## config.mk

```make
export PLATFORM = ihp-sg13g2
export DESIGN_NAME = serial_add_ctrl
export DESIGN_NICKNAME = d
export VERILOG_FILES = /design/src/rtl/serial_add_ctrl_pkg.sv /design/src/rtl/full_adder.sv /design/src/rtl/serial_add_ctrl.sv
export SDC_FILE = /design/constraint.sdc
export NUM_CORES = 1
export LEC_CHECK = 0
export ABC_CLOCK_PERIOD_IN_PS = 1200
export BUFFER_PORTS_ARGS = -buffer_cell sg13g2_buf_2
export CORE_MARGIN = 24
export CORE_UTILIZATION = 55
export CTS_CLUSTER_SIZE = 5
export DETAILED_ROUTE_END_ITERATION = 6
export PLACE_DENSITY = 0.79
export SLEW_MARGIN = 20
export SYNTH_ARGS = -nofsm -noshare
export SYNTH_HDL_FRONTEND = slang
export SYNTH_SLANG_ARGS = --single-unit
```

## constraint.sdc

```tcl
create_clock -name clk -period 1.2 [get_ports clk]
set_input_delay 0.3 -clock clk [delete_from_list [all_inputs] [get_ports clk]]
set_output_delay 0.3 -clock clk [all_outputs]
set_load 0.1 [all_outputs]
```

## src/rtl/serial_add_ctrl_pkg.sv

```systemverilog
// Shared definitions for the bit-serial adder controller: FSM encoding and
// the default operand width.
package serial_add_ctrl_pkg;

    localparam int DEFAULT_WIDTH = 8;

    typedef enum logic [1:0] {
        IDLE  = 2'd0,
        SHIFT = 2'd1,
        DONE  = 2'd2
    } state_t;

endpackage

```

## src/rtl/full_adder.sv

```systemverilog
// Single-bit full-adder cell: s = a ^ b ^ c, cout = majority(a, b, c).
module full_adder (
    input  logic a,
    input  logic b,
    input  logic c,
    output logic s,
    output logic cout
);

    // Pure combinational sum and carry of one bit position.
    assign s    = a ^ b ^ c;
    assign cout = (a & b) | (c & (a ^ b));

endmodule

```

## src/rtl/serial_add_ctrl.sv

```systemverilog
// Bit-serial adder: operands are captured on start, added one bit per cycle
// through a single full-adder cell, and the result is published on entry to
// DONE. The done pulse follows in the cycle after DONE.
module serial_add_ctrl
    import serial_add_ctrl_pkg::*;
#(
    parameter int WIDTH = DEFAULT_WIDTH
) (
    input  logic             clk,
    input  logic             rst_n,
    input  logic             start,
    input  logic [WIDTH-1:0] a,
    input  logic [WIDTH-1:0] b,
    input  logic             cin,
    output logic             busy,
    output logic             done,
    output logic [WIDTH-1:0] sum,
    output logic             cout
);

    // Counter only needs to reach WIDTH-1; it holds there rather than wrapping.
    localparam int CNT_W = (WIDTH > 1) ? $clog2(WIDTH) : 1;
    localparam logic [CNT_W-1:0] CNT_LAST = CNT_W'(WIDTH - 1);

    state_t             state;
    logic [WIDTH-1:0]   a_sr;
    logic [WIDTH-1:0]   b_sr;
    logic [WIDTH-1:0]   psum;
    logic               carry;
    logic [CNT_W-1:0]   cnt;
    logic               fa_s;
    logic               fa_cout;

    // The one and only adder: LSBs of both operand shifters plus the carry flop.
    full_adder u_fa (
        .a    (a_sr[0]),
        .b    (b_sr[0]),
        .c    (carry),
        .s    (fa_s),
        .cout (fa_cout)
    );

    // busy covers the whole operation, including the DONE state.
    assign busy = (state == SHIFT) || (state == DONE);

    // FSM with operand shifters, partial sum, carry, counter and result registers.
    always_ff @(posedge clk) begin
        if (!rst_n) begin
            state <= IDLE;
            a_sr  <= '0;
            b_sr  <= '0;
            psum  <= '0;
            carry <= 1'b0;
            cnt   <= '0;
            sum   <= '0;
            cout  <= 1'b0;
            done  <= 1'b0;
        end else begin
            done <= 1'b0;
            case (state)
                IDLE: begin
                    if (start) begin
                        a_sr  <= a;
                        b_sr  <= b;
                        carry <= cin;
                        cnt   <= '0;
                        state <= SHIFT;
                    end
                end
                SHIFT: begin
                    // Sum bits enter from the MSB end so after WIDTH shifts
                    // the first-computed bit has reached bit 0.
                    psum  <= {fa_s, psum[WIDTH-1:1]};
                    a_sr  <= a_sr >> 1;
                    b_sr  <= b_sr >> 1;
                    carry <= fa_cout;
                    if (cnt == CNT_LAST) begin
                        sum   <= {fa_s, psum[WIDTH-1:1]};
                        cout  <= fa_cout;
                        state <= DONE;
                    end else begin
                        cnt <= cnt + 1'b1;
                    end
                end
                DONE: begin
                    done  <= 1'b1;
                    state <= IDLE;
                end
                default: begin
                    state <= IDLE;
                end
            endcase
        end
    end

endmodule

```

Word level (Yosys, flattened, before mapping):

Index checks and enable logic that the tools add are counted.

* flip-flop bits (word level): 40
* input port bits: 20
* output and inout bits: 11
* logic and storage cells: 41

* add/subtract/negate cells: 1
* equality and inequality tests: 6
* mux-type cells: 13
* bitwise gates (word level): 5
* reduce and logical (&&, ||, !) cells: 7

Operator list (number)
* 8-bit case mux with 2 select lines: 2
* 8-bit two-way mux: 2
* 3-bit two-way mux: 2
* 3-bit case mux with 2 select lines: 1
* 2-bit AND reduction: 3
* 2-bit two-way mux: 2
* 2-bit inequality test (second input constant): 2
* 2-bit case mux with 2 select lines: 1
* 3-bit by 1-bit adder with 3-bit output (second input constant): 1
* 3-bit equality test (second input constant): 1
* 3-bit AND reduction: 1
* 1-bit AND: 2
* 2-bit by 1-bit equality test with 1-bit output (second input constant): 1
* 2-bit equality test (second input constant): 1
* 2-bit zero test: 1
* 1-bit two-way mux: 2
* 2-bit by 1-bit inequality test with 1-bit output (second input constant): 1
* 1-bit case mux with 2 select lines: 1
* 2-bit nonzero test: 1
* 1-bit bitwise XOR: 2
* 1-bit logical OR: 1
* 1-bit bitwise OR: 1

Depth between registers and ports, before layout:

Gate-level depths: netlist (run 1).

* word-level depth: 4
* depth in mapped cells: 8
* mapped depth without buffers: 4

Cells and area by module:

A second synthesis (run 1) with hierarchy kept.

* cells, all modules: 217
* area, all modules: 3754.0 µm²

Modules (own cells, without submodules)
* serial_add_ctrl: instances 1, cells each 212, area an instance 3701.4 µm², sequential area each 1910.6 µm²
* full_adder: instances 1, cells each 5, area an instance 52.6 µm², sequential area each 0.0 µm²

Worst setup path after synthesis (run 1):

OpenSTA, ideal clock, no wires.

* path kind: reg-to-output
* start point: reg state[0]
* end point: out busy
* data arrival time: 938 ps
* required time: 900 ps
* setup slack: -38 ps
* stages on the path, launching flop included: 3
* path buffers: 1
* cell sequence: dfrbpq_1 buf_16 xor2_1

* longest elaborated chain between the ends: 2
* elaborated cells between the ends (all ways): 3
* those cells by class: 2 x eq/ne; 1 x reduce/logical

RTL lines
* start: declaration: RTL line serial_add_ctrl.sv:25 `state_t state;`
* start signal: assignment: RTL line serial_add_ctrl.sv:49 `state <= IDLE;`
* start signal: assignment: RTL line serial_add_ctrl.sv:67 `state <= SHIFT;`
* start signal: assignment: RTL line serial_add_ctrl.sv:80 `state <= DONE;`
* 2-bit by 1-bit equality test with 1-bit output or 2-bit equality test (tied branches): RTL line serial_add_ctrl.sv:44 `assign busy = (state == SHIFT) || (state == DONE);`
* 1-bit logical OR (*): RTL line serial_add_ctrl.sv:44
* end: declaration: RTL line serial_add_ctrl.sv:15 `output logic busy,`

Every way passes the cells marked *; elsewhere a longest branch is shown, timed or not.

Worst setup path after layout (run 1):

Same ends and word-level chain as after synthesis.

==> run metrics, run 1 <==
max-fanout violation count 0; Floorplan Core Area between 0.006 and 0.007 mm²; slack of the critical path ~0.068 ns; Congestion Overflow GR 0; largest net degree at the start of global routing 9; Crit path arrival time about 0.83 ns; initial detailed-routing violation count 77; die width approximately 130 µm; reg-to-reg endpoint sum[1]$_SDFFE_PN0P_; diode insertion count for antenna repair 0; master cell of the clock root buffer buf_4; TritonCTS clock tree done; final worst clock skew 0.006318 ns; final count of pins violating max slew 0; number of synthesized register bits 39; I/O pin cnt 31; RR Startpoint state[0]$_SDFFE_PN0P_; power density of the placed cells about 630 mW/mm²; via total after detailed routing approximately 1400; Vert. Die Dim between 100 and 150 µm; average wire length per cell after detail routing ~20 µm; type of the worst setup path reg -> out; largest stage delay on the critical path 0.23 ns; final weighted congestion in routability-driven placement 0.4675; fill cell total of the finished layout 321; cell seen most often among critical-path stages buf_8; net count of the finished layout about 300; clock buffer depth 2; area delta synth->final 19.11%; biggest fanout along the worst timing path 7; Metal3 wirelength from detailed routing 2569 µm; quantity of hold-fixing buffers added after cts 0; Worst Hold Path Cells 2; outcome complete, no violations; slew at the pin with the worst max-slew slack about 0.22 ns; count of nets left with antenna violations after detail routing 0; number of detailed-route iterations in the first pass 4; count of maximum capacitance violations 0; Hold/Removal Path Class reg -> reg; share of final-layout standard cells stronger than drive strength 1 ~16%; area of all sequential standard cells about 0.0019 mm²; overall routed net length ~5700 µm; routed length on Metal2 between 3000 and 4000 µm; CTS HTree Levels 3; Hold Path Sink b_sr[2]$_SDFFE_PN0P_; setup repair after global routing missed its margin false; full die area around 0.017 mm²; buffer and inverter count on the worst path 2; vias in the first global route around 1500; cell internal power dissipation ~2.2 mW; power share of the sequential group approximately 70%; flop-to-flop setup slack between 0.1 and 0.15 ns; Clock Power Share a little under a quarter; antenna violations before repair 0; Cell Chain, Critical Path buf_8 -> xor2_1 -> buf_8; dpl ws between 0.1 and 0.15 ns; power share of the combinational group 7.7%; element type at the critical path start flip-flop; inserted tap cell count 0; wire length of the first global-routing pass 9158 µm; Seq/Total Area, Yosys 53.37%; area of the mapped netlist 0.003580 mm²; Min-Delay Startpoint b_sr[2]$_SDFFE_PN0P_; Worst path top cell family by delay flip-flops; Final Hold Violating Endpoints 0; num rows 20; count of unique library cells instantiated by Yosys 26; depth of the most critical reg-to-reg path 5; Max Clk Rate roughly 0.88 GHz; vias per cell about 5; Rel. slew slack 91.41%; Synth Area per Inst between 15 and 20 µm²; sum of Metal4 wire segment lengths after detailed routing around 87 µm; peak supply drop around 0.0056 V; leakage power summed over all cells between 100 and 150 nW; HPWL Detailed roughly 4500 µm; gate count of the mapped netlist between 150 and 200; Finish-stage setup viols 0; TritonCTS sink count 39; residual DRC count 0; warning count from the yosys run 1; Switching Share 15.96%; area occupied by multi-input gates ~0.0014 mm²; count of buffers from port buffering 30; Clock Latency Late Sink between 0.2 and 0.25 ns; starting density of the core around three fifths; overall track demand over capacity in global routing 5.145%; final-layout setup total negative slack 0 ns; total CTS buffers 9; Sw Pwr roughly 430 µW; Setup crit end kind primary output; fin crit period approximately 1.1 ns; critical-path cell with the highest stage delay dfrbpq_2; required time reported for the critical path endpoint 0.90 ns; Final period util between 90% and 100%; post-CTS clock slew at the launch and capture registers of the worst setup and hold paths approximately 0.040 ns
## worst max-delay path by stage
stage	start	to	slack (ns)	depth (start not counted)
6_report	state[0]$_SDFFE_PN0P_	busy	0.07	3
5_1_grt	state[0]$_SDFFE_PN0P_	busy	0.005	3
3_5_place_dp	state[1]$_SDFFE_PN0P_	b_sr[1]$_SDFFE_PN0P_	0.11	5
3_3_place_gp	start	a_sr[3]$_SDFFE_PN0P_	0.12	6
4_1_cts	state[0]$_SDFFE_PN0P_	busy	0.03	3
2_1_floorplan	state[0]$_SDFFE_PN0P_	busy	-0.007	2
## stage by stage
step                cell area (µm²)  total power [mW]  hold WS [ns]  utilization (%)  std cells
detailed placement             4052             2.054        0.2923            66.46        270
floorplan                      3857             2.007        0.2729                -        235
global route                   4264             2.775        0.3134            69.94        286
finish                         4264             2.675        0.3004            69.94        286
CTS                            4248             2.687        0.3047            69.67        286
global placement               4052             2.050        0.2834            66.46        270
## cells by family after synthesis
family / after synthesis / share of synthesized area, %
muxes: 22 / 11.15
other: 1 / 0.2027
xor gates and xnor gates: 3 / 1.216
and+or+nand+nor: 71 / 16.47
DFF: 39 / 53.37
AOI/OAI and AO/OA: 40 / 10.39
buffers and inverters: 21 / 7.197
## placed cells by master, fill, tap and decap left out
master,Yosys,routed
tiehi,1,39
dfrbpq_1,39,37
nand2_1,33,33
buf_2,1,31
a21oi_1,24,24
mux2_1,22,22
buf_1,8,22
nand2b_1,16,16
o21ai_1,12,12
and2_1,10,10
buf_4,1,9
inv_1,7,8
nor2b_1,4,4
a22oi_1,3,3
xor2_1,2,2
nor2_1,2,2
buf_8,2,2
dfrbpq_2,0,2
nor2b_2,1,1
nand4_1,1,1
xnor2_1,1,1
nand3_1,1,1
nor3_1,1,1
or2_1,1,1
a21o_1,1,1
and3_1,1,1
## worst register-to-register path: stages (launching register included)
cell,delay [ns]
dfrbpq_2,0.23
nor2b_2,0.15
nand4_1,0.15
buf_1,0.18
mux2_1,0.17
and2_1,0.08
## layout make-up
type | count | area share (%)
repair buffers | 49 | 10.43
multi-input cells | 136 | 32.94
tie cells | 39 | 6.638
flip-flops and latches | 39 | 44.89
clock buffers | 15 | 4.085
clock inverters | 1 | 0.1277
inverters | 7 | 0.8936
## layer usage
metal / track usage (%) / vias up / share of wire (%)
Metal1: - / 817 / -
Metal2: 12.58 / 598 / 54
Metal3: 8.474 / 11 / 45
Metal4: 0 / 0 / 1.5
Metal5: 0 / - / 0
## state kept, by name (all words and copies together) (netlist names)
signal and flops:
sum 8, state 2, cnt 3, b_sr 8, psum 7, cout 1
carry 1, done 1, a_sr 8
## synth_stat cells
cell | number | area share, %
tiehi | 1 | 0.20
inv_1 | 7 | 1.1
or2_1 | 1 | 0.25
mux2_1 | 22 | 11
nor3_1 | 1 | 0.25
nand4_1 | 1 | 0.30
and2_1 | 10 | 2.5
nor2_1 | 2 | 0.41
a21oi_1 | 24 | 6.1
nand2b_1 | 16 | 4.1
nor2b_2 | 1 | 0.35
buf_2 | 1 | 0.25
xnor2_1 | 1 | 0.41
o21ai_1 | 12 | 3.0
nor2b_1 | 4 | 1.0
xor2_1 | 2 | 0.81
buf_4 | 1 | 0.41
a21o_1 | 1 | 0.35
and3_1 | 1 | 0.35
buf_1 | 8 | 1.6
nand3_1 | 1 | 0.25
nand2_1 | 33 | 6.7
a22oi_1 | 3 | 0.91
buf_8 | 2 | 1.3
buf_16 | 2 | 2.5
dfrbpq_1 | 39 | 53
## power groups by stage
stage / logic [mW] / clock network (mW) / registers, mW
2_1_floorplan: 0.157 / 0 / 1.85
3_3_place_gp: 0.193 / 0 / 1.86
3_5_place_dp: 0.196 / 0 / 1.86
4_1_cts: 0.201 / 0.649 / 1.84
5_1_grt: 0.229 / 0.706 / 1.84
6_report: 0.206 / 0.632 / 1.84
## timing repair
action | CTS | global route
setup endpoints to repair | 1 | 1
setup buffers | 0 | 0
gates resized for setup | 3 | 2
(Power assumes the default switching activity.)
==> inputs of run 2 (changes only) <==
--- a/config.mk
+++ b/config.mk
@@ -12,7 +12,8 @@
 export CTS_CLUSTER_SIZE = 5
 export DETAILED_ROUTE_END_ITERATION = 6
 export PLACE_DENSITY = 0.79
-export SLEW_MARGIN = 20
+export SETUP_SLACK_MARGIN = 0.2
 export SYNTH_ARGS = -nofsm -noshare
 export SYNTH_HDL_FRONTEND = slang
+export SYNTH_HIERARCHICAL = 1
 export SYNTH_SLANG_ARGS = --single-unit
==> run 2 against run 1 <==
Clock-buffer cell count decreased by 6. Fmax increased by 8.1%. Global-route usage increased by 0.17 points. Clock skew decreased by 0.0028 ns. Setup slack improved by 0.085 ns. Sequential cell count unchanged. Worst hold slack got worse by 0.048 ns. Combinational power increased by 12%. Critical endpoint unchanged.
==> run metrics, run 2 <==
Synth Area per Inst around 17 µm²; power density of the placed cells between 500 and 600 mW/mm²; share of final-layout standard cells stronger than drive strength 1 about a fifth; Crit path arrival time between 0.7 and 0.8 ns; power share of the combinational group 8.7%; count of unique library cells instantiated by Yosys 27; Switching Share between 15 and 20%; starting density of the core between 50% and 60%; slew at the pin with the worst max-slew slack ~0.22 ns; power share of the sequential group a little over two thirds; Vert. Die Dim 130.6 µm; commonest non-fill, non-tap cell in the layout tiehi; max-fanout violation count 0; wire length of the first global-routing pass 10460 µm; TritonCTS sink count 39; diode insertion count for antenna repair 0; sum of Metal4 wire segment lengths after detailed routing a little under 300 µm; buffer and inverter count on the worst path 1; HPWL Detailed slightly below 5000 µm; final weighted congestion in routability-driven placement 0.4860; overall track demand over capacity in global routing about 5.3%; cell internal power dissipation between 2 and 2.5 mW; Worst path top cell family by delay flip-flops; library cell occupying the most area in the post-synthesis netlist dfrbpq_1; largest stage delay on the critical path 0.21 ns; full die area 0.01706 mm²; overall power of the completed layout ~2.6 mW; most frequent cells in the layout tiehi (39), dfrbpq_1 (37), buf_2 (37), nand2_1 (29); Clock Latency Late Sink ~0.22 ns; warning count from the yosys run 4; type of the worst setup path reg -> out; post-CTS clock slew at the launch and capture registers of the worst setup and hold paths roughly 0.04 ns; RR Startpoint state[1]$_SDFFE_PN0P_; master cell of the clock root buffer buf_4; average wire length per cell after detail routing roughly 21 µm; most numerous cell in the Yosys netlist dfrbpq_1; Hold/Removal Path Class in -> reg; final worst clock skew approximately 0.0036 ns; peak supply drop a little under 0.003 V; share of the core filled with cells in the final layout a little over two thirds; initial detailed-routing violation count 90; flop-to-flop setup slack roughly 0.23 ns; TritonCTS clock tree done; final count of pins violating max slew 0; vias per cell ~5.5; outcome complete, no violations; routed length on Metal2 around 3600 µm; element type at the critical path start flip-flop; count of nets left with antenna violations after detail routing 0; vias in the first global route approximately 1800; leakage power summed over all cells 143.2 nW; number of synthesized register bits 39; Seq/Total Area, Yosys between 50% and 60%; fin crit period about 1.0 ns; via total after detailed routing around 1700; number of detailed-route iterations in the first pass 4; quantity of hold-fixing buffers added after cts 0; final-layout setup total negative slack 0 ns; gate count of the mapped netlist 217; largest net degree at the start of global routing 9; Synth area leaders dfrbpq_1 (51%), a221oi_1 (6.6%), nand2_1 (5.6%), and3_1 (5.1%), nand3b_1 (5.1%); Top FF cell, synth dfrbpq_1; Cell Chain, Critical Path xor2_1 -> buf_8; Final period util roughly 87%; Min-Delay Startpoint b[0]; Metal3 wirelength from detailed routing around 2700 µm; required time reported for the critical path endpoint roughly 0.90 ns; area of placed instances 0.004309 mm²; residual DRC count 0; Max Clk Rate about 0.96 GHz; CTS HTree Levels 3; most used standard cells in the synthesized netlist dfrbpq_1 (39), nand2_1 (29), and2_1 (19), inv_1 (18), a221oi_1 (17); Rel. slew slack between 90 and 100%; Floorplan Core Area approximately 0.0066 mm²; count of buffers from port buffering 30; Sw Pwr around 430 µW; setup repair after global routing missed its margin true; Finish-stage setup viols 0; post-route design area approximately 0.0046 mm²; total CTS buffers 9; Congestion Overflow GR 0; critical-path cell with the highest stage delay dfrbpq_2; area of the mapped netlist between 0.003 and 0.004 mm²; overall routed net length 6582 µm; num rows 21; Setup crit end kind primary output; Top Registers a_sr (8), b_sr (8), sum (8); biggest fanout along the worst timing path 4; net count of the finished layout around 330; antenna violations before repair 0; Final Hold Violating Endpoints 0; Clock Power Share a little over a fifth; I/O pin cnt 31; Synth top area share roughly 51%; inserted tap cell count 0; area delta synth->final 22.76%; launching element of the worst setup path state[0]$_SDFFE_PN0P_; clock buffer depth 2; count of maximum capacitance violations 0; die width around 130 µm
==> run 2: cell count changes after synthesis, sizes merged, moves of 4 or more <==
cell    previous run  this run
a21oi             24        11
a221oi             0        17
and2              10        19
and3               1        15
inv                7        19
mux2              22         9
nand2b            16         1
nand3              1         5
nand3b             0        15
nor2b              5         1
o21ai             12         4
==> run 2: layout make-up <==
cell class / count / area (µm²)
Sequential cell: 39 / 1914
Clock buffer: 9 / 130.6
Multi-Input combinational cell: 141 / 1546
Fill cell: 327 / 1945
Inverter: 19 / 105.2
Tie cell: 39 / 283.0
Clock inverter: 1 / 5.443
Timing Repair Buffer: 62 / 624.2
==> run 2: cell families after synthesis <==
group,after synthesis,share of synthesized area (%)
other,1,0.1933
buffers and inverters,36,8.072
AO/OA/AOI/OAI,33,10.54
AND/OR/NAND/NOR,96,24.79
flip-flops,39,50.89
multiplexers,9,4.350
XOR/XNOR,3,1.160
==> run 2: power groups by stage <==
stage          combinational (mW)  sequential [mW]  clock, mW
3_5_place_dp                0.201             1.87          0
6_report                    0.230             1.85      0.560
2_1_floorplan               0.167             1.86          0
4_1_cts                     0.213             1.84      0.578
5_1_grt                     0.254             1.85      0.636
3_3_place_gp                0.196             1.86          0
==> run 2: timing repair <==
action	CTS	global route
resized for setup	7	20
setup buffers	5	1
pin swaps	1	3
endpoints found under the setup margin	18	35
==> run 2: stage by stage <==
stage               setup WS (ns)  hold WS [ns]  cells
finish                     0.1536        0.2528    310
CTS                        0.1493        0.2420    309
global placement           0.1597        0.2865    294
detailed placement         0.1400        0.2968    294
global route              0.09527        0.2277    310
floorplan                -0.06908        0.2768    255
==> run 2: final timing paths <==
check	endpoint	depth (start not counted)
worst max register to register	cnt[1]$_SDFFE_PN0P_	6
worst max-delay path	busy	2
worst min-delay path	b_sr[0]$_SDFFE_PN0P_	3
worst min register to register	psum[2]$_SDFFE_PN0P_	2
==> run 2: per-layer routing <==
metal	vias to the layer above	track usage (%)	share of wire [%]
Metal3	46	8.044	41
Metal1	927	-	-
Metal5	-	0	0.15
Metal4	2	0.02666	4.5
Metal2	716	13.89	54
==> run 2: worst reg2reg max path: cells and delay by family, from the launching register on <==
family	cells	stage delay (ns)
buffers and inverters	3	0.27
DFF	1	0.20
AOI/OAI and AO/OA	1	0.17
and+or+nand+nor	2	0.18
==> inputs of run 3 (changes only) <==
--- a/config.mk
+++ b/config.mk
@@ -5,13 +5,12 @@
 export SDC_FILE = /design/constraint.sdc
 export NUM_CORES = 1
 export LEC_CHECK = 0
-export ABC_CLOCK_PERIOD_IN_PS = 1200
-export BUFFER_PORTS_ARGS = -buffer_cell sg13g2_buf_2
+export BUFFER_PORTS_ARGS = -buffer_cell sg13g2_buf_4
 export CORE_MARGIN = 24
-export CORE_UTILIZATION = 55
+export CORE_UTILIZATION = 45
 export CTS_CLUSTER_SIZE = 5
 export DETAILED_ROUTE_END_ITERATION = 6
-export PLACE_DENSITY = 0.79
+export PLACE_DENSITY = 0.66
 export SETUP_SLACK_MARGIN = 0.2
 export SYNTH_ARGS = -nofsm -noshare
 export SYNTH_HDL_FRONTEND = slang
==> run 3 against run 2 <==
Fmax decreased by 3.0%. Utilization decreased by 11 points. Critical path depth increased by 1. Wire length decreased by 4.7%. Sequential power about the same. Clock-buffer cell count unchanged. Sequential cell count unchanged. Clock power about the same. Final area increased by 2.5%. Critical path type unchanged. Worst hold slack got worse by 0.0053 ns. Clock skew increased by 0.0026 ns.
==> run metrics, run 3 (synthesis gave the netlist of run 2 again) <==
outcome complete, no violations; Max Clk Rate 0.9266 GHz; largest net degree at the start of global routing 9; average wire length per cell after detail routing about 20 µm; routed length on Metal2 3498 µm; final weighted congestion in routability-driven placement 0.4744; overall track demand over capacity in global routing between 4 and 5%; max-fanout violation count 0; sum of Metal4 wire segment lengths after detailed routing 22 µm; count of buffers from port buffering 30; Congestion Overflow GR 0; TritonCTS sink count 39; quantity of hold-fixing buffers added after cts 0; antenna violations before repair 0; most frequent cells in the layout buf_4 (41), tiehi (39), dfrbpq_1 (37), nand2_1 (29); Metal3 wirelength from detailed routing around 2800 µm; Hold/Removal Path Class in -> reg; capture point of the critical path busy; post-CTS clock slew at the launch and capture registers of the worst setup and hold paths around 0.040 ns; vias in the first global route ~1700; area of all sequential standard cells roughly 0.0019 mm²; starting density of the core between 40% and 50%; TritonCTS clock tree done; area occupied by multi-input gates around 0.0016 mm²; CTS HTree Levels 3; Final period util about 90%; RR Startpoint state[1]$_SDFFE_PN0P_; peak supply drop between 0.003 and 0.004 V; type of the worst setup path reg -> out; setup repair after global routing missed its margin true; commonest non-fill, non-tap cell in the layout buf_4; I/O pin cnt 31; final count of pins violating max slew 0; inserted tap cell count 0; number of detailed-route iterations in the first pass 4; initial detailed-routing violation count 89; reg-to-reg endpoint b_sr[4]$_SDFFE_PN0P_; share of the core filled with cells in the final layout 59.57%; element type at the critical path start flip-flop; slew at the pin with the worst max-slew slack 0.1620 ns; clock buffer depth 2; flop-to-flop setup slack between 0.15 and 0.2 ns; total CTS buffers 9; power density of the placed cells around 560 mW/mm²; Final Hold Violating Endpoints 0; depth of the most critical reg-to-reg path 6; Finish-stage setup viols 0; overall routed net length roughly 6300 µm; launching element of the worst setup path state[1]$_SDFFE_PN0P_; Crit path arrival time 0.78 ns; diode insertion count for antenna repair 0; residual DRC count 0; Top Registers a_sr (8), b_sr (8), sum (8); HPWL Detailed around 4800 µm; net count of the finished layout around 330; Setup crit end kind primary output; master cell of the clock root buffer buf_4; full die area 0.01941 mm²; Rel. slew slack between 90% and 100%; share of final-layout standard cells stronger than drive strength 1 roughly a fifth; wire length of the first global-routing pass between 10000 and 15000 µm; fin crit period 1.079 ns; vias per cell around 5.2; area of placed instances roughly 0.0045 mm²; count of maximum capacitance violations 0; die width approximately 140 µm; area delta synth->final 25.81%; num rows 23; Vert. Die Dim roughly 140 µm; final worst clock skew between 0.006 and 0.007 ns; leakage power summed over all cells about 220 nW; required time reported for the critical path endpoint 0.90 ns; via total after detailed routing 1607; final-layout setup total negative slack 0 ns; Clock Latency Late Sink 0.23 ns; fill cell total of the finished layout 447; count of nets left with antenna violations after detail routing 0; Floorplan Core Area between 0.007 and 0.008 mm²; biggest fanout along the worst timing path 2; post-route design area about 0.0047 mm²
[run 3: cell types whose count changed in the layout (fill, tap and decap cells not counted)]
cell    before  now
buf_2       37    8
buf_1       14   17
nor3_2       0    1
nor3_1       3    2
buf_4       17   41
[run 3: repair_timing]
action                                  CTS  global route
setup buffers                             3             1
resized for setup                        10             9
pin swaps                                 1             1
endpoints found under the setup margin   14            34
[run 3: cell type report]
class / instances / share of cell area (%)
repair buffers: 60 / 15.48
multi-input cells: 141 / 32.89
clock inverters: 1 / 0.1153
inverters: 19 / 2.228
tie cells: 39 / 5.993
clock buffers: 9 / 2.766
flip-flops and latches: 39 / 40.53
[run 3: routing by layer]
layer   track usage (%)  up-vias  part of all wire (%)
Metal4                0        0                  0.35
Metal5                0        -                     0
Metal3            7.726        6                    44
Metal1                -      918                     -
Metal2            11.65      683                    56
[run 3: worst min path at each step]
stage,start,to,slack [ns],depth (start not counted)
finish,a[1],a_sr[1]$_SDFFE_PN0P_,0.25,3
floorplan,psum[1]$_SDFFE_PN0P_,psum[1]$_SDFFE_PN0P_,0.28,2
CTS,a[1],a_sr[1]$_SDFFE_PN0P_,0.23,3
global route,a[1],a_sr[1]$_SDFFE_PN0P_,0.23,3
global placement,psum[1]$_SDFFE_PN0P_,psum[1]$_SDFFE_PN0P_,0.29,2
detailed placement,psum[1]$_SDFFE_PN0P_,psum[1]$_SDFFE_PN0P_,0.29,2
[run 3: worst max-delay path: stages, from the launching register on]
cell and delay (ns):
dfrbpq_2 0.20, buf_8 0.07, xor2_1 0.14, buf_8 0.14
[run 3: report_power, final]
part	total (mW)	internal, mW	switching (mW)
clock network	0.562	0.277	0.285
registers	1.85	1.82	0.0245
logic	0.227	0.109	0.118
total	2.63	2.21	0.427
[run 3: metrics by stage]
step | setup WS (ns) | hold WS (ns) | cells | power [mW]
floorplan | -0.06908 | 0.2768 | 255 | 2.023
global placement | 0.1571 | 0.2868 | 294 | 2.077
detailed placement | 0.1408 | 0.2940 | 294 | 2.081
CTS | 0.09420 | 0.2336 | 307 | 2.659
global route | 0.06858 | 0.2257 | 308 | 2.744
finish | 0.1208 | 0.2475 | 308 | 2.634
